This design was run with a modified .lib file in place of the original IHP SG13G2 PDK's. Gate delays, capacitances and power were changed (see the excerpt below), so these are not the results of the original IHP SG13G2. The PDK's .lef, .gds and wire RC files are unchanged.

**config.mk**
```make
export PLATFORM = ihp-sg13g2
export DESIGN_NAME = param_proc
export DESIGN_NICKNAME = d
export VERILOG_FILES = /design/src/rtl/param_proc.sv
export SDC_FILE = /design/constraint.sdc
export NUM_CORES = 1
export LEC_CHECK = 0
export BUFFER_PORTS_ARGS = -buffer_cell sg13g2_buf_4
export CORE_MARGIN = 20
export CORE_UTILIZATION = 55
export CTS_BUF_LIST = sg13g2_buf_8
export CTS_CLUSTER_DIAMETER = 50
export DETAILED_ROUTE_END_ITERATION = 10
export LIB_FILES = /design/modified/sg13g2_stdcell_typ_1p20V_25C.lib
export MAX_ROUTING_LAYER = Metal4
export PLACE_DENSITY_LB_ADDON = 0.2
export SYNTH_ARGS = -nofsm -noshare
export SYNTH_HDL_FRONTEND = slang
export SYNTH_SLANG_ARGS = --single-unit
```
**constraint.sdc**
```tcl
create_clock -name clk -period 5.9 [get_ports clk]
set_clock_uncertainty 0.05 [all_clocks]
set_input_delay 1.18 -clock clk [delete_from_list [all_inputs] [get_ports clk]]
set_output_delay 1.18 -clock clk [all_outputs]
set_load 0.005 [all_outputs]
```
**src/rtl/param_proc.sv**
```systemverilog
// Multicycle register-file processor: LOAD/MOVE in two cycles, ALU ops through
// an A/G register pair over a single shared internal bus.
module param_proc #(
   parameter int unsigned WIDTH   = 8,
   parameter int unsigned NREG    = 4,
   localparam int unsigned RSEL_W = $clog2(NREG)
) (
   input  logic              clk,
   input  logic              reset,
   input  logic              Run,
   input  logic [RSEL_W-1:0] Rx,
   input  logic [RSEL_W-1:0] Ry,
   input  logic [2:0]        Fun,
   input  logic [WIDTH-1:0]  Data,
   output logic              Done,
   output logic              Busy,
   output logic              Err,
   output logic [WIDTH-1:0]  BusWires,
   output logic              Cflag,
   output logic              Zflag
);

   localparam logic [2:0] OP_LOAD = 3'b000;
   localparam logic [2:0] OP_MOVE = 3'b001;
   localparam logic [2:0] OP_ADD  = 3'b010;
   localparam logic [2:0] OP_SUB  = 3'b011;
   localparam logic [2:0] OP_AND  = 3'b100;
   localparam logic [2:0] OP_OR   = 3'b101;
   localparam logic [2:0] OP_XOR  = 3'b110;
   localparam logic [2:0] OP_RSVD = 3'b111;

   typedef enum logic [2:0] {IDLE, S1, S2, S3, DONE} state_e;

   typedef struct packed {
      logic [2:0]        fun;
      logic [RSEL_W-1:0] rx;
      logic [RSEL_W-1:0] ry;
      logic [WIDTH-1:0]  data;
   } instr_t;

   state_e             state_q, state_d;
   instr_t             ir_q;
   logic [WIDTH-1:0]   regs_q [NREG];
   logic [WIDTH-1:0]   a_q, g_q;
   logic               c_q, z_q;

   logic [WIDTH-1:0]   bus_c;
   logic               ir_ld_c, a_ld_c, g_ld_c, wr_en_c;
   logic [WIDTH-1:0]   alu_res_c;
   logic               alu_cy_c;
   logic [WIDTH:0]     sum_c, diff_c;

   // Next-state, bus select and datapath strobes
   always_comb begin
      state_d = state_q;
      bus_c   = '0;
      ir_ld_c = 1'b0;
      a_ld_c  = 1'b0;
      g_ld_c  = 1'b0;
      wr_en_c = 1'b0;
      case (state_q)
         IDLE: begin
            if (Run) begin
               ir_ld_c = 1'b1;
               state_d = S1;
            end
         end
         S1: begin
            state_d = DONE;
            case (ir_q.fun)
               OP_LOAD: begin
                  bus_c   = ir_q.data;
                  wr_en_c = 1'b1;
               end
               OP_MOVE: begin
                  bus_c   = regs_q[ir_q.ry];
                  wr_en_c = 1'b1;
               end
               OP_RSVD: bus_c = '0;
               default: begin
                  bus_c   = regs_q[ir_q.rx];
                  a_ld_c  = 1'b1;
                  state_d = S2;
               end
            endcase
         end
         S2: begin
            bus_c   = regs_q[ir_q.ry];
            g_ld_c  = 1'b1;
            state_d = S3;
         end
         S3: begin
            bus_c   = g_q;
            wr_en_c = 1'b1;
            state_d = DONE;
         end
         DONE:    state_d = IDLE;
         default: state_d = IDLE;
      endcase
   end

   // ALU: A against the bus; SUB carry means "no borrow"
   always_comb begin
      sum_c     = {1'b0, a_q} + {1'b0, bus_c};
      diff_c    = {1'b0, a_q} - {1'b0, bus_c};
      alu_res_c = '0;
      alu_cy_c  = 1'b0;
      case (ir_q.fun)
         OP_ADD: begin
            alu_res_c = sum_c[WIDTH-1:0];
            alu_cy_c  = sum_c[WIDTH];
         end
         OP_SUB: begin
            alu_res_c = diff_c[WIDTH-1:0];
            alu_cy_c  = ~diff_c[WIDTH];
         end
         OP_AND:  alu_res_c = a_q & bus_c;
         OP_OR:   alu_res_c = a_q | bus_c;
         OP_XOR:  alu_res_c = a_q ^ bus_c;
         default: alu_res_c = '0;
      endcase
   end

   always_ff @(posedge clk or negedge reset) begin
      if (!reset) begin
         state_q <= IDLE;
         ir_q    <= '0;
         a_q     <= '0;
         g_q     <= '0;
         c_q     <= 1'b0;
         z_q     <= 1'b0;
      end else begin
         state_q <= state_d;
         if (ir_ld_c) ir_q <= '{fun: Fun, rx: Rx, ry: Ry, data: Data};
         if (a_ld_c)  a_q  <= bus_c;
         if (g_ld_c) begin
            g_q <= alu_res_c;
            c_q <= alu_cy_c;
            z_q <= (alu_res_c == '0);
         end
      end
   end

   // Register file: single write port fed from the bus
   always_ff @(posedge clk or negedge reset) begin
      if (!reset) begin
         for (int i = 0; i < NREG; i++) regs_q[i] <= '0;
      end else if (wr_en_c) begin
         regs_q[ir_q.rx] <= bus_c;
      end
   end

   assign Done     = (state_q == DONE);
   assign Err      = (state_q == DONE) && (ir_q.fun == OP_RSVD);
   assign Busy     = (state_q != IDLE);
   assign BusWires = bus_c;
   assign Cflag    = c_q;
   assign Zflag    = z_q;

endmodule

```
**ihp-sg13g2_excerpts/config.mk**
```make
# From ihp-sg13g2/config.mk (excerpt)
# A value set with ?= is a default, which the design's own settings replace.
export DONT_USE_CELLS += \
sg13g2_lgcp_1 \
sg13g2_sighold \
sg13g2_slgcp_1 \
sg13g2_dfrbp_2
export IO_PLACER_V ?= Metal2
export IO_PLACER_H ?= Metal3
export CORE_MARGIN ?= 17.5
export PLACE_DENSITY ?= 0.65
export MIN_ROUTING_LAYER    ?= Metal2
export MAX_ROUTING_LAYER    ?= Metal5
```
**ihp-sg13g2_excerpts/tech.lef**
```lef
# From ihp-sg13g2/lef/sg13g2_tech.lef (excerpt)
LAYER Metal2
  TYPE ROUTING ;
  DIRECTION VERTICAL ;
  PITCH 0.48 ;
  WIDTH 0.20 ;
END Metal2
LAYER Metal3
  TYPE ROUTING ;
  DIRECTION HORIZONTAL ;
  PITCH 0.42 ;
  WIDTH 0.20 ;
END Metal3
LAYER Metal4
  TYPE ROUTING ;
  DIRECTION VERTICAL ;
  PITCH 0.48 ;
  WIDTH 0.20 ;
END Metal4
LAYER Metal5
  TYPE ROUTING ;
  DIRECTION HORIZONTAL ;
  PITCH 0.42 ;
  WIDTH 0.20 ;
END Metal5
# From ihp-sg13g2/lef/sg13g2_stdcell.lef (excerpt)
SITE CoreSite
  CLASS CORE ;
  SIZE 0.48 BY 3.78 ;
END CoreSite
```
**ihp-sg13g2_excerpts/setRC.tcl**
```tcl
# From ihp-sg13g2/setRC.tcl (excerpt)
# Resistance in kohm and capacitance in pF, per um of wire. Final timing uses extracted values instead.
set_layer_rc -layer Metal2 -resistance 2.53519E-03 -capacitance 1.69121E-04
set_layer_rc -layer Metal3 -resistance 1.54329E-03 -capacitance 1.82832E-04
set_layer_rc -layer Metal4 -resistance 6.31424E-04 -capacitance 1.66454E-04
set_layer_rc -layer Metal5 -resistance 6.84051E-04 -capacitance 8.57431E-05
set_wire_rc -signal -resistance 2.07259E-03 -capacitance 1.73072E-04
set_wire_rc -clock -resistance 2.48603E-03 -capacitance 1.44812E-04
```
**ihp-sg13g2_excerpts/modified/cells.lib**
```liberty
/* modified .lib (not the original values) */
/* Excerpt of the modified library that the flow read. It holds, for a selection of cell families,
   the type with the most instances after synthesis of run 1. It also covers part of the worst setup
   path after synthesis of run 1. Delay tables are given for some arcs of that path, cut to the rows
   and columns near its slews and loads. Of an arc's conditions, only those that set its delay on
   the path are kept. The other tables are samples, cut to their first index points. Other cells,
   attributes and tables are omitted. */
/* /design/modified/sg13g2_stdcell_typ_1p20V_25C.lib (modified) */
library (sg13g2_stdcell_typ_1p20V_25C) {
  delay_model : table_lookup;
  capacitive_load_unit (1,pf);
  leakage_power_unit : "1pW";
  time_unit : "1ns";
  voltage_unit : "1V";
  nom_voltage : 1.2;
  power_lut_template (POWER_7x7ds1) {
    variable_1 : input_transition_time;
    variable_2 : total_output_net_capacitance;
  }
  lu_table_template (TIMING_DELAY_7x7ds1) {
    variable_1 : input_net_transition;
    variable_2 : total_output_net_capacitance;
  }
  power_lut_template (passive_POWER_7x1ds1) {
    variable_1 : input_transition_time;
  }
  cell (sg13g2_a21oi_1) {
    area : 9.072;
    cell_leakage_power : 193.466;
    pin (Y) {
      direction : "output";
      function : "!((A1*A2)+B1)";
      timing () {
        related_pin : "A1";
        timing_sense : negative_unate;
        timing_type : combinational;
        cell_rise (TIMING_DELAY_7x7ds1) {
          index_1 ("0.0186, 0.0966");
          index_2 ("0.001, 0.0234, 0.039");
          values ( \
            "0.0450338, 0.171555, 0.257987", \
            "0.0697419, 0.202716, 0.289554" \
          );
        }
      }
    }
    pin (A1) {
      direction : "input";
      capacitance : 0.00244128;
    }
    pin (A2) {
      direction : "input";
      capacitance : 0.00247009;
    }
    pin (B1) {
      direction : "input";
      capacitance : 0.00233141;
    }
  }
  cell (sg13g2_and2_1) {
    area : 9.072;
    cell_leakage_power : 143.114;
    pin (X) {
      direction : "output";
      function : "(A*B)";
    }
    pin (A) {
      direction : "input";
      capacitance : 0.00231373;
    }
    pin (B) {
      direction : "input";
      capacitance : 0.00230787;
    }
  }
  cell (sg13g2_and3_1) {
    area : 12.7008;
    pin (X) {
      direction : "output";
      function : "(A*B*C)";
      timing () {
        related_pin : "B";
        timing_sense : positive_unate;
        timing_type : combinational;
        cell_rise (TIMING_DELAY_7x7ds1) {
          index_1 ("0.0186, 0.0966");
          index_2 ("0.001, 0.0234");
          values ( \
            "0.131809, 0.232181", \
            "0.172609, 0.273939" \
          );
        }
      }
    }
    pin (A) {
      direction : "input";
      capacitance : 0.00230751;
    }
    pin (B) {
      direction : "input";
      capacitance : 0.00228811;
    }
    pin (C) {
      direction : "input";
      capacitance : 0.00229546;
    }
  }
  cell (sg13g2_buf_1) {
    area : 7.2576;
    cell_leakage_power : 104.801;
    pin (X) {
      direction : "output";
      function : "A";
    }
    pin (A) {
      direction : "input";
      capacitance : 0.00201442;
    }
  }
  cell (sg13g2_buf_4) {
    area : 14.5152;
    pin (X) {
      direction : "output";
      function : "A";
      timing () {
        related_pin : "A";
        timing_sense : positive_unate;
        timing_type : combinational;
        cell_rise (TIMING_DELAY_7x7ds1) {
          index_1 ("0.0186, 0.0966, 0.174");
          index_2 ("0.001, 0.0936");
          values ( \
            "0.083618, 0.172837", \
            "0.132823, 0.223438", \
            "0.167641, 0.261174" \
          );
        }
      }
    }
    pin (A) {
      direction : "input";
      capacitance : 0.00329491;
    }
  }
  cell (sg13g2_dfrbpq_1) {
    area : 48.9888;
    cell_leakage_power : 607.514;
    pin (Q) {
      direction : "output";
      function : "IQ";
      timing () {
        related_pin : "CLK";
        timing_sense : non_unate;
        timing_type : rising_edge;
        cell_rise (TIMING_DELAY_7x7ds1) {
          index_1 ("0.0186, 0.0966");
          index_2 ("0.001, 0.0234");
          values ( \
            "0.184448, 0.261436", \
            "0.228782, 0.306448" \
          );
        }
      }
    }
    pin (CLK) {
      direction : "input";
      capacitance : 0.0026312;
      internal_power () {
        rise_power (passive_POWER_7x1ds1) {
          index_1 ("0.0186, 0.0966");
          values ( \
            "0.0122619, 0.0118332" \
          );
        }
      }
    }
    pin (D) {
      direction : "input";
      capacitance : 0.00134864;
    }
    pin (RESET_B) {
      direction : "input";
      capacitance : 0.00483233;
    }
    ff (IQ,IQN) {
      clear : "RESET_B'";
      clocked_on : "CLK";
      next_state : "D";
    }
  }
  cell (sg13g2_inv_1) {
    area : 5.4432;
    cell_leakage_power : 76.2339;
    pin (Y) {
      direction : "output";
      function : "!(A)";
      timing () {
        related_pin : "A";
        timing_sense : negative_unate;
        timing_type : combinational;
        cell_fall (TIMING_DELAY_7x7ds1) {
          index_1 ("0.0186, 0.0966");
          index_2 ("0.001, 0.0234");
          values ( \
            "0.0256501, 0.0930712", \
            "0.0511926, 0.152027" \
          );
        }
      }
    }
    pin (A) {
      direction : "input";
      capacitance : 0.00289612;
    }
  }
  cell (sg13g2_mux2_1) {
    area : 18.144;
    cell_leakage_power : 416.313;
    pin (X) {
      direction : "output";
      function : "(!S*A0)+(S*A1)";
      internal_power () {
        related_pin : "S";
        rise_power (POWER_7x7ds1) {
          index_1 ("0.0186, 0.0966, 0.174");
          index_2 ("0.001, 0.0234");
          values ( \
            "0.0105291, 0.0109705", \
            "0.0104231, 0.0108422", \
            "0.0103869, 0.0107239" \
          );
        }
      }
    }
    pin (A0) {
      direction : "input";
      capacitance : 0.00280836;
    }
    pin (A1) {
      direction : "input";
      capacitance : 0.00291346;
    }
    pin (S) {
      direction : "input";
      capacitance : 0.00510081;
    }
  }
  cell (sg13g2_mux4_1) {
    area : 38.1024;
    pin (X) {
      direction : "output";
      function : "(A0*(!S0*!S1))+(A1*(S0*!S1))+(A2*(!S0*S1))+(A3*(S0*S1))";
      timing () {
        related_pin : "S0";
        timing_sense : negative_unate;
        timing_type : combinational;
        when : "(A2 * !A3 * S1)";
        cell_fall (TIMING_DELAY_7x7ds1) {
          index_1 ("0.0186, 0.0966");
          index_2 ("0.001, 0.0234");
          values ( \
            "0.204577, 0.289568", \
            "0.246149, 0.330993" \
          );
        }
      }
    }
    pin (A0) {
      direction : "input";
      capacitance : 0.00281022;
    }
    pin (A1) {
      direction : "input";
      capacitance : 0.00278734;
    }
    pin (A2) {
      direction : "input";
      capacitance : 0.00280886;
    }
    pin (A3) {
      direction : "input";
      capacitance : 0.00287124;
    }
    pin (S0) {
      direction : "input";
      capacitance : 0.00833127;
    }
    pin (S1) {
      direction : "input";
      capacitance : 0.00506823;
    }
  }
  cell (sg13g2_nand2_1) {
    area : 7.2576;
    cell_leakage_power : 81.2456;
    pin (Y) {
      direction : "output";
      function : "!(A*B)";
      timing () {
        related_pin : "B";
        timing_sense : negative_unate;
        timing_type : combinational;
        cell_rise (TIMING_DELAY_7x7ds1) {
          index_1 ("0.0186, 0.0966, 0.174");
          index_2 ("0.001, 0.0234, 0.039");
          values ( \
            "0.0225072, 0.0767014, 0.113506", \
            "0.0444011, 0.113452, 0.151311", \
            "0.0560472, 0.142885, 0.184835" \
          );
        }
      }
    }
    pin (A) {
      direction : "input";
      capacitance : 0.0031168;
    }
    pin (B) {
      direction : "input";
      capacitance : 0.00321637;
    }
  }
  cell (sg13g2_nor2_1) {
    area : 7.2576;
    cell_leakage_power : 164.189;
    pin (Y) {
      direction : "output";
      function : "!(A+B)";
      timing () {
        related_pin : "A";
        timing_sense : negative_unate;
        timing_type : combinational;
        cell_rise (TIMING_DELAY_7x7ds1) {
          index_1 ("0.0186, 0.0966, 0.174");
          index_2 ("0.001, 0.0234");
          values ( \
            "0.0440453, 0.181563", \
            "0.0688911, 0.214242", \
            "0.0823914, 0.242756" \
          );
        }
      }
    }
    pin (A) {
      direction : "input";
      capacitance : 0.00319271;
    }
    pin (B) {
      direction : "input";
      capacitance : 0.00306501;
    }
  }
  cell (sg13g2_o21ai_1) {
    area : 9.072;
    cell_leakage_power : 160.833;
    pin (Y) {
      direction : "output";
      function : "!((A1+A2)*B1)";
      timing () {
        related_pin : "A1";
        timing_sense : negative_unate;
        timing_type : combinational;
        cell_rise (TIMING_DELAY_7x7ds1) {
          index_1 ("0.0186, 0.0966, 0.174");
          index_2 ("0.001, 0.0234");
          values ( \
            "0.0835519, 0.279534", \
            "0.119185, 0.32004", \
            "0.142355, 0.354706" \
          );
        }
      }
      internal_power () {
        related_pin : "B1";
        rise_power (POWER_7x7ds1) {
          index_1 ("0.0186, 0.0966, 0.174");
          index_2 ("0.001, 0.0234, 0.039");
          values ( \
            "0.00167436, 0.0021821, 0.00217457", \
            "0.00152273, 0.00194875, 0.00198728", \
            "0.00166932, 0.00180573, 0.00194054" \
          );
        }
      }
    }
    pin (A1) {
      direction : "input";
      capacitance : 0.00259609;
    }
    pin (A2) {
      direction : "input";
      capacitance : 0.00257226;
    }
    pin (B1) {
      direction : "input";
      capacitance : 0.00247142;
    }
  }
  cell (sg13g2_or2_1) {
    area : 9.072;
    cell_leakage_power : 113.746;
    pin (X) {
      direction : "output";
      function : "(A+B)";
      timing () {
        related_pin : "A";
        timing_sense : positive_unate;
        timing_type : combinational;
        cell_rise (TIMING_DELAY_7x7ds1) {
          index_1 ("0.0186, 0.0966, 0.174");
          index_2 ("0.001, 0.0234, 0.039");
          values ( \
            "0.0496027, 0.10766, 0.145881", \
            "0.0823068, 0.140825, 0.179092", \
            "0.103397, 0.16268, 0.200912" \
          );
        }
      }
    }
    pin (A) {
      direction : "input";
      capacitance : 0.0025675;
    }
    pin (B) {
      direction : "input";
      capacitance : 0.002389;
    }
  }
  cell (sg13g2_xnor2_1) {
    area : 14.5152;
    cell_leakage_power : 276.569;
    pin (Y) {
      direction : "output";
      function : "!(A^B)";
      timing () {
        related_pin : "A";
        timing_sense : non_unate;
        timing_type : combinational;
        cell_rise (TIMING_DELAY_7x7ds1) {
          index_1 ("0.0186, 0.0966, 0.174");
          index_2 ("0.001, 0.0234");
          values ( \
            "0.0467806, 0.160317", \
            "0.0704665, 0.187981", \
            "0.0851806, 0.211876" \
          );
        }
      }
    }
    pin (A) {
      direction : "input";
      capacitance : 0.00460987;
    }
    pin (B) {
      direction : "input";
      capacitance : 0.00417241;
    }
  }
}
```
(results with the modified .lib)
# == Cells and area after synthesis of run 1, for the excerpt's cell types ==
# synth_cells_by_type
cell_type,n,area_um2
dfrbpq_1,68,3331.2
o21ai_1,48,435.5
nand2_1,41,297.6
mux2_1,33,598.8
nor2_1,30,217.7
a21oi_1,29,263.1
buf_1,23,166.9
inv_1,21,114.3
mux4_1,16,609.6
and2_1,14,127.0
xnor2_1,12,174.2
or2_1,7,63.5
buf_4,5,72.6
and3_1,5,63.5
types not in the excerpt (22),141,1683.5
all cells,493,8219.0

# == Cell delays on the worst setup path before layout of run 1 ==
# No wires, ideal clock.
# synth_path_start
path_type,register -> output
launch_clock_arrival_ns,0.0000
# synth_path_arcs
cell_type,arc,edge_in_out,input_slew_ns,fanout,load_cap_pF,cell_delay_ns,out_arrival_ns
dfrbpq_1,CLK to Q,rise to rise,0.0000,1,0.0024,0.1786,0.1786
buf_2,A to X,rise to rise,0.0264,4,0.0332,0.1289,0.3075
buf_4,A to X,rise to rise,0.0918,10,0.0655,0.1929,0.5004
mux4_1,S0 to X,rise to fall,0.0964,1,0.0031,0.2539,0.7543
nand2_1,B to Y,fall to rise,0.0421,2,0.0049,0.0392,0.7935
and3_1,B to X,rise to rise,0.0320,1,0.0024,0.1450,0.9385
buf_2,A to X,rise to rise,0.0413,5,0.0167,0.1076,1.0461
inv_1,A to Y,rise to fall,0.0546,5,0.0132,0.0825,1.1286
buf_2,A to X,fall to fall,0.0672,10,0.0308,0.1465,1.2750
# synth_path_end
t_arrival_ns,1.2750
required_ns,4.6700
path_slack_ns,3.3950

(results with the modified .lib)
==> metrics.cfg, run 1 <==
[cts]
postCtsHoldBufs=0
htree_levels=4
clkLatencyLatePin_ns=0.26
clkTransAtPathRegs_ns=0.03
cts_buffers=17
cts.sinks=68
ctsResizeCount=0
root_buffer=buf_8
cts_setup_buffers=0
clk_path_buf_depth=2
cts_tree=built

[outcome]
run_status=finished, violations left
violations=max-fanout violations

[sta]
final-setup-viol-count=0
finalHoldViolations=0
tns_ns=0
period_share_pct=57.5
slew_violations=0
tightest_slew_ns=0.465
fin_crit_ns=3.39
setup_slack_ns=2.51
maxSlewHeadroom_pct=81.4
max_freq_mhz=295
drv_fanout=1
rsz0062_at_grt=false

[synthesis]
ys_types=36
synthFlopType=dfrbpq_1
synth.area.top_cells=dfrbpq_1, mux4_1, mux2_1
ys_seq_elements=68
synthCells=493
yosysTopAreaCell=dfrbpq_1
syn_nets=511
synth.avg_cell_area_sq_um=16.7
yosysSeqAreaShare_pct=40.5
yosysWarnings=1
synth_area_sq_um=8220
synth_top_cell_area_share_pct=40.5

[detailed_routing]
num_vias=3886
wl_per_cell_um=28.6
viasPerCell=7.07
drc_errors=0
wl_um=15700
ant_nets=0
drtIter0Drc=332
firstDrtPassIters=5

[setup_path]
critical_path.cell_chain=buf_1 -> mux4_1 -> a221oi_1 -> and2_1 -> buf_1 -> inv_4 -> buf_4
cp_common_cell=buf_1
cp.buffers_inverters=4
crit_path_start_kind=flop
cpLargestDelayFamily=buffers and inverters
cpMaxStageDelayCell=buf_1
crit_type=reg2out
cp.arrival_ns=2.16
crit_path_max_fanout=8
critPathRequiredTime_ns=4.67
worst_setup_path_end_kind=output pin
cpPeakStageDelay_ns=0.42

[grt]
antenna_found_initial=0
grtUsageTotal_pct=11.6
grt_max_degree=17
grt_pass1_wl_um=25100
gr-total-overflow=0
grt_pass1_vias=3878

[place]
place_congestion=0.587
placedInstanceArea_sq_um=8440
dpl.hpwl_um=12300
dp_slack_ns=2.79
port_buffers=30

[layout]
area_delta_synth_final_pct=8.39
stdcell_area_sq_um=8910
diodes=0
final_core_util_pct=62.4
nets=558
drive_gt1_share_pct=10.5

[die]
tap-cell-count=0
row_count=31
die_width_um=162
initial_utilization_pct=57.5
die_area_sq_um=26300
fp.dieH_um=162
core_sq_um=14300
ios=31

[power]
ir_drop_mv=3.02
power_density_nw_per_um2=302
power.total_mw=2.69
p_leak_nw=399

[min_path]
hp-class=reg2reg

[flow_run]
drv_cap=0

[sequential cells by signal, summed over array words and instances (netlist names)]
| register | flops |
|---|---|
| regs_q | 32 |
| g_q | 8 |
| Cflag | 1 |
| a_q | 8 |
| state_q | 3 |
| Zflag | 1 |
| ir_q | 15 |
[where the power goes]
| part | switching (mW) | total [mW] | internal [mW] |
|---|---|---|---|
| combinational | 0.523 | 1.13 | 0.610 |
| clock | 0.134 | 0.459 | 0.325 |
| sequential | 0.0999 | 1.10 | 0.999 |
| total | 0.757 | 2.69 | 1.93 |
[area by class of cell]
type	instances	area, sq um
multi-input cells	355	4210
fillers	735	5380
inverters	25	151
clock buffers	17	401
clock inverters	12	65.3
flip-flops and latches	68	3330
repair buffers	73	748
[worst register-to-register path, delay by kind of cell, from the launching register on]
family / cells / stage delay, ns
multiplexers: 1 / 0.37
AO/OA/AOI/OAI: 5 / 0.99
buffers and inverters: 3 / 0.71
flip-flops: 1 / 0.27
AND/OR/NAND/NOR: 4 / 0.59
[Yosys cell counts (14+ instances only)]
library cell / number
dfrbpq_1: 68
o21ai_1: 48
nand2_1: 41
mux2_1: 33
nor2_1: 30
a21oi_1: 29
nand3_1: 25
buf_1: 23
inv_1: 21
a221oi_1: 18
mux4_1: 16
and2_1: 14
[cells by family after synthesis]
| group | after synthesis | synth area share [%] |
|---|---|---|
| and+or+nand+nor | 177 | 19.4 |
| buffers and inverters | 70 | 8.21 |
| AOI/OAI and AO/OA | 114 | 14.5 |
| DFF | 68 | 40.5 |
| xor gates and xnor gates | 15 | 2.65 |
| muxes | 49 | 14.7 |
[stage by stage]
stage | hold slack [ns] | std cells
final | 0.274 | 550
after global routing | 0.292 | 550
after CTS | 0.276 | 550
after detailed placement | 0.265 | 521
after global placement | 0.260 | 521
after floorplan | 0.250 | 493
[final timing paths]
kind                       startpoint     endpoint  slack (ns)  depth (start not counted)
max                          ir_q[10]  BusWires[2]        2.51                          7
min                            g_q[4]       g_q[4]        0.27                          2
max reg2reg                  ir_q[10]        Zflag        2.76                         13
min reg2reg                    g_q[4]       g_q[4]        0.27                          2
max in group asynchronous       reset       g_q[3]        3.33                          6
min in group asynchronous       reset   regs_q[20]        1.11                          1
[metal layers]
| metal | GRT usage (%) | vias up | wire [um] |
|---|---|---|---|
| Metal4 | 0.175 | 0 | 713 |
| Metal5 | - | - | 0 |
| Metal3 | 13.3 | 146 | 7150 |
| Metal2 | 21.0 | 1803 | 7870 |
| Metal1 | - | 1937 | - |
[cell usage in the layout (no fill, tap or decap), types with 4 or more instances in the layout]
master,n
nor2b_1,6
nor4_1,4
or2_1,7
nand3b_1,4
and2_1,14
and3_1,5
a221oi_1,18
nand4_1,9
mux4_1,16
nor2_1,30
a21oi_1,29
a21o_1,13
inv_1,33
nand3_1,25
nor3_1,11
a22oi_1,6
buf_8,17
xnor2_1,12
buf_4,30
nand2_1,41
mux2_1,33
buf_1,43
nand2b_1,9
dfrbpq_1,68
o21ai_1,48
Note: power is estimated with default switching activity, not from simulation.
==> run 2: changes to the inputs <==
==> constraint.sdc (replaced) <==
create_clock -name clk -period 3.24 [get_ports clk]
set_clock_uncertainty 0.05 [all_clocks]
set_input_delay 0.648 -clock clk [delete_from_list [all_inputs] [get_ports clk]]
set_output_delay 0.648 -clock clk [all_outputs]
set_load 0.005 [all_outputs]
(results with the modified .lib)
==> run 2 against run 1 <==
Compared with the run above:
- hold slack better by 0.0022 ns
- first-iteration DRC count down 33%
- non-clock buffer count down 1
- the run still ends with max-fanout violations unresolved
==> metrics.cfg, run 2 (synthesized netlist as in run 1, its figures left out) <==
[detailed_routing]
num_vias=3781
drtIter0Drc=224
ant_nets=0
firstDrtPassIters=4
drc_errors=0
viasPerCell=6.89
wl_per_cell_um=28.9
wl_um=15900

[grt]
grtUsageTotal_pct=11.6
grt_pass1_vias=3892
gr-total-overflow=0
grt_pass1_wl_um=25000
antenna_found_initial=0
grt_max_degree=17

[die]
row_count=31
ios=31
die_width_um=162
tap-cell-count=0
fp.dieH_um=162
core_sq_um=14300
initial_utilization_pct=57.5
die_area_sq_um=26300

[cts]
clkLatencyLatePin_ns=0.26
clkTransAtPathRegs_ns=0.04
htree_levels=4
cts_setup_buffers=0
cts_buffers=17
cts_tree=built
root_buffer=buf_8
clk_path_buf_depth=2
cts.sinks=68
postCtsHoldBufs=0
ctsResizeCount=0

[sta]
fin_crit_ns=3.01
period_share_pct=92.9
rsz0062_at_grt=false
slew_violations=0
drv_fanout=1
tns_ns=0
finalHoldViolations=0
max_freq_mhz=332
maxSlewHeadroom_pct=82.7
tightest_slew_ns=0.434
final-setup-viol-count=0

[min_path]
hp-class=reg2reg
min_path_cells=2

[setup_path]
worst_setup_path_end_kind=output pin
crit_path_max_fanout=8
crit_type=reg2out
cp.arrival_ns=2.31
crit_path_start_kind=flop
reg2reg_depth=13
critPathRequiredTime_ns=2.54

[power]
p_int_mw=3.51
p_leak_nw=397
ir_drop_mv=8.32
power_switching_mw=1.38
power_density_nw_per_um2=549
p_clk_share_pct=17.1
power.total_mw=4.89
p_comb_share_pct=41.4
p_sw_share_pct=28.1
seqPwrFrac_pct=41.5

[flow_run]
drv_cap=0

[layout]
final_core_util_pct=62.3
regMostFlops=regs_q
nFillCells=737
seqCellArea_sq_um=3330
area_delta_synth_final_pct=8.34
final_common_cell=dfrbpq_1
reg.largest.list=regs_q: 32 flops, ir_q: 15 flops
stdcell_area_sq_um=8910
layout_common_cells=dfrbpq_1, o21ai_1, nand2_1, buf_1
multiInputGateArea_sq_um=4210
drive_gt1_share_pct=10.9
diodes=0
largest_reg_flops=32
nets=557

[outcome]
violations=max-fanout violations
run_status=finished, violations left

[place]
dpl.hpwl_um=12200
place_congestion=0.589
port_buffers=30
placedInstanceArea_sq_um=8440

[run 2: area by class of cell]
cell class,instances,share of cell area [%]
Clock buffer,17,4.50
Clock inverter,12,0.733
Inverter,25,1.69
Multi-Input combinational cell,355,47.3
Sequential cell,68,37.4
Timing Repair Buffer,72,8.35
[run 2: critical path, stage by stage, from the launching register on]
cell and delay [ns]:
dfrbpq_1 0.30, and3_2 0.21, nor4_2 0.34, buf_1 0.27
nand2_1 0.08, and3_1 0.21, inv_1 0.23, buf_1 0.24
buf_4 0.17
[run 2: metrics by stage]
stage | hold WS [ns] | setup WS [ns] | instances
2_1_floorplan | 0.250 | 1.00 | 493
3_3_place_gp | 0.267 | 0.324 | 520
3_5_place_dp | 0.267 | 0.282 | 520
4_1_cts | 0.279 | 0.229 | 549
5_1_grt | 0.292 | 0.00779 | 549
6_report | 0.277 | 0.231 | 549
[run 2: metal layers]
layer   vias to the layer above  wire, um  global-route usage [%]
Metal5                        -         0                       -
Metal1                     1931         -                       -
Metal4                        0       391                       0
Metal2                     1766      8260                    21.0
Metal3                       84      7240                    13.2
[run 2: path summary, 6_finish.rpt]
kind                          start          end  slack [ns]
max                        ir_q[12]  BusWires[4]        0.23
min                          g_q[4]       g_q[4]        0.28
max reg2reg                ir_q[12]        Zflag        0.24
min reg2reg                  g_q[4]       g_q[4]        0.28
max in group asynchronous     reset       g_q[1]        1.76
min in group asynchronous     reset       a_q[5]        0.58
[run 2: power groups by stage]
stage          Combinational (mW)  Sequential (mW)  Clock [mW]
6_report                     2.02             2.03       0.836
5_1_grt                      2.19             2.06       0.882
4_1_cts                      2.01             2.03       0.843
3_5_place_dp                 1.99             2.05           0
3_3_place_gp                 1.97             2.03           0
2_1_floorplan                1.78             1.93           0
==> run 3: changes to the inputs <==
--- a/config.mk
+++ b/config.mk
@@ -11,6 +11,7 @@
 export CTS_BUF_LIST = sg13g2_buf_8
 export CTS_CLUSTER_DIAMETER = 50
 export DETAILED_ROUTE_END_ITERATION = 10
+export HOLD_SLACK_MARGIN = 0.1
 export LIB_FILES = /design/modified/sg13g2_stdcell_typ_1p20V_25C.lib
 export MAX_ROUTING_LAYER = Metal4
 export PLACE_DENSITY_LB_ADDON = 0.2
==> constraint.sdc (replaced) <==
create_clock -name clk -period 3.8 [get_ports clk]
set_clock_uncertainty 0.05 [all_clocks]
set_input_delay 0.76 -clock clk [delete_from_list [all_inputs] [get_ports clk]]
set_output_delay 0.76 -clock clk [all_outputs]
set_load 0.005 [all_outputs]
(results with the modified .lib)
==> run 3 against run 2 <==
Compared with the run above:
- the run still ends with max-fanout violations unresolved
- sequential power decreased by 15%
- hold slack improved by 0.012 ns
- core utilization about the same
- combinational power decreased by 14%
- wire length decreased by 0.65%
- clock-buffer cell count unchanged
- register-to-register slack improved by 0.56 ns
- clock power decreased by 16%
- die area unchanged
- final cell count unchanged
- worst setup slack improved by 0.52 ns
- global-route usage increased by 0.20 points
- critical endpoint unchanged
- largest power group is now combinational cells
==> metrics.cfg, run 3 (synthesized netlist as in run 1, its figures left out) <==
[setup_path]
worst_setup_path_end_kind=output pin
critical_path.cell_chain=inv_2 -> nor4_2 -> buf_1 -> buf_1 -> nand2_1 -> and3_1 -> inv_1 -> buf_4
cpPeakStageDelay_ns=0.35
crit_path_max_fanout=8
crit_path_start_kind=flop
crit_type=reg2out
critPathRequiredTime_ns=2.99
cpMaxStageDelayCell=nor4_2
cp.arrival_ns=2.24
cp_common_cell=buf_1

[sta]
drv_fanout=1
period_share_pct=80.1
final-setup-viol-count=0
rsz0062_at_grt=false
tightest_slew_ns=0.407
tns_ns=0
max_freq_mhz=328
fin_crit_ns=3.05
slew_violations=0
maxSlewHeadroom_pct=83.8
finalHoldViolations=0

[detailed_routing]
metal2Wirelength_um=8020
wl_um=15800
wl_metal3_um=7060
ant_nets=0
num_vias=3795
wl_per_cell_um=28.8
drtIter0Drc=337
drc_errors=0
firstDrtPassIters=4
viasPerCell=6.91
routed-wl-metal4_um=710

[place]
dpl.hpwl_um=12400
dp.cells=520
place_congestion=0.582
port_buffers=30

[cts]
root_buffer=buf_8
clkLatencyLatePin_ns=0.26
htree_levels=4
clkTransAtPathRegs_ns=0.03
cts.sinks=68
clk_path_buf_depth=2
cts_tree=built
cts_buffers=17
cts_setup_buffers=0
ctsResizeCount=0
postCtsHoldBufs=0

[layout]
regMostFlops=regs_q
nets=557
final_common_cell=dfrbpq_1
largest_reg_flops=32
final_cells=549
reg.largest.list=regs_q: 32 flops, ir_q: 15 flops
nFillCells=726
multiInputGateArea_sq_um=4210
area_delta_synth_final_pct=8.30
drive_gt1_share_pct=10.6
seqCellArea_sq_um=3330
layout_common_cells=dfrbpq_1, o21ai_1, buf_1, nand2_1
diodes=0

[grt]
grtUsageTotal_pct=11.8
grt_pass1_vias=4014
grt_max_degree=17
gr-total-overflow=0
grt_pass1_wl_um=25600
antenna_found_initial=0

[outcome]
run_status=finished, violations left
violations=max-fanout violations

[die]
die_width_um=162
fp.dieH_um=162
die_area_sq_um=26300
row_count=31
ios=31
tap-cell-count=0
core_sq_um=14300
initial_utilization_pct=57.5

[power]
power_density_nw_per_um2=468
ir_drop_mv=6.83
p_leak_nw=401

[min_path]
hp-class=reg2reg

[flow_run]
drv_cap=0

[run 3: cell count changes in the layout (fill, tap and decap cells not counted)]
cell / change
buf_1: +2
buf_2: -2
[run 3: per-stage QoR]
step	hold WS [ns]	utilization (%)	cell area, sq um	power, mW	setup WS [ns]
floorplan	0.250	-	8220	3.16	1.56
global placement	0.261	59.0	8440	3.41	0.861
detailed placement	0.277	59.0	8440	3.45	0.814
CTS	0.288	62.3	8900	4.16	0.784
global route	0.307	62.3	8900	4.37	0.501
finish	0.289	62.3	8900	4.16	0.755
[run 3: per-layer routing]
metal,global-route usage (%),vias up,share of wire [%]
Metal2,20.9,1754,51
Metal5,-,-,0
Metal3,13.6,106,45
Metal1,-,1935,-
Metal4,0.209,0,4.5
[run 3: path summary, 6_finish.rpt]
check | to | cells past startpoint | start | slack, ns
setup / recovery | BusWires[4] | 8 | state_q[0] | 0.75
hold / removal | g_q[4] | 2 | g_q[4] | 0.29
setup reg to reg | Zflag | 14 | ir_q[12] | 0.80
hold reg to reg | g_q[4] | 2 | g_q[4] | 0.29
max in group asynchronous | state_q[2] | 4 | reset | 2.14
min in group asynchronous | regs_q[29] | 1 | reset | 0.69
[run 3: final cells by class]
class / instances / area share [%]
Timing Repair Buffer: 72 / 8.32
Multi-Input combinational cell: 355 / 47.3
Clock buffer: 17 / 4.50
Clock inverter: 12 / 0.734
Sequential cell: 68 / 37.4
Inverter: 25 / 1.69
[run 3: worst max-delay path, delay by kind of cell (launching register included)]
family | cells | cell delay, ns
buffers and inverters | 5 | 1.00
and+or+nand+nor | 3 | 0.65
DFF | 1 | 0.31
[run 3: power breakdown]
group          internal (mW)  switching (mW)
Sequential              1.55           0.167
Clock                  0.504           0.200
Combinational          0.941           0.799
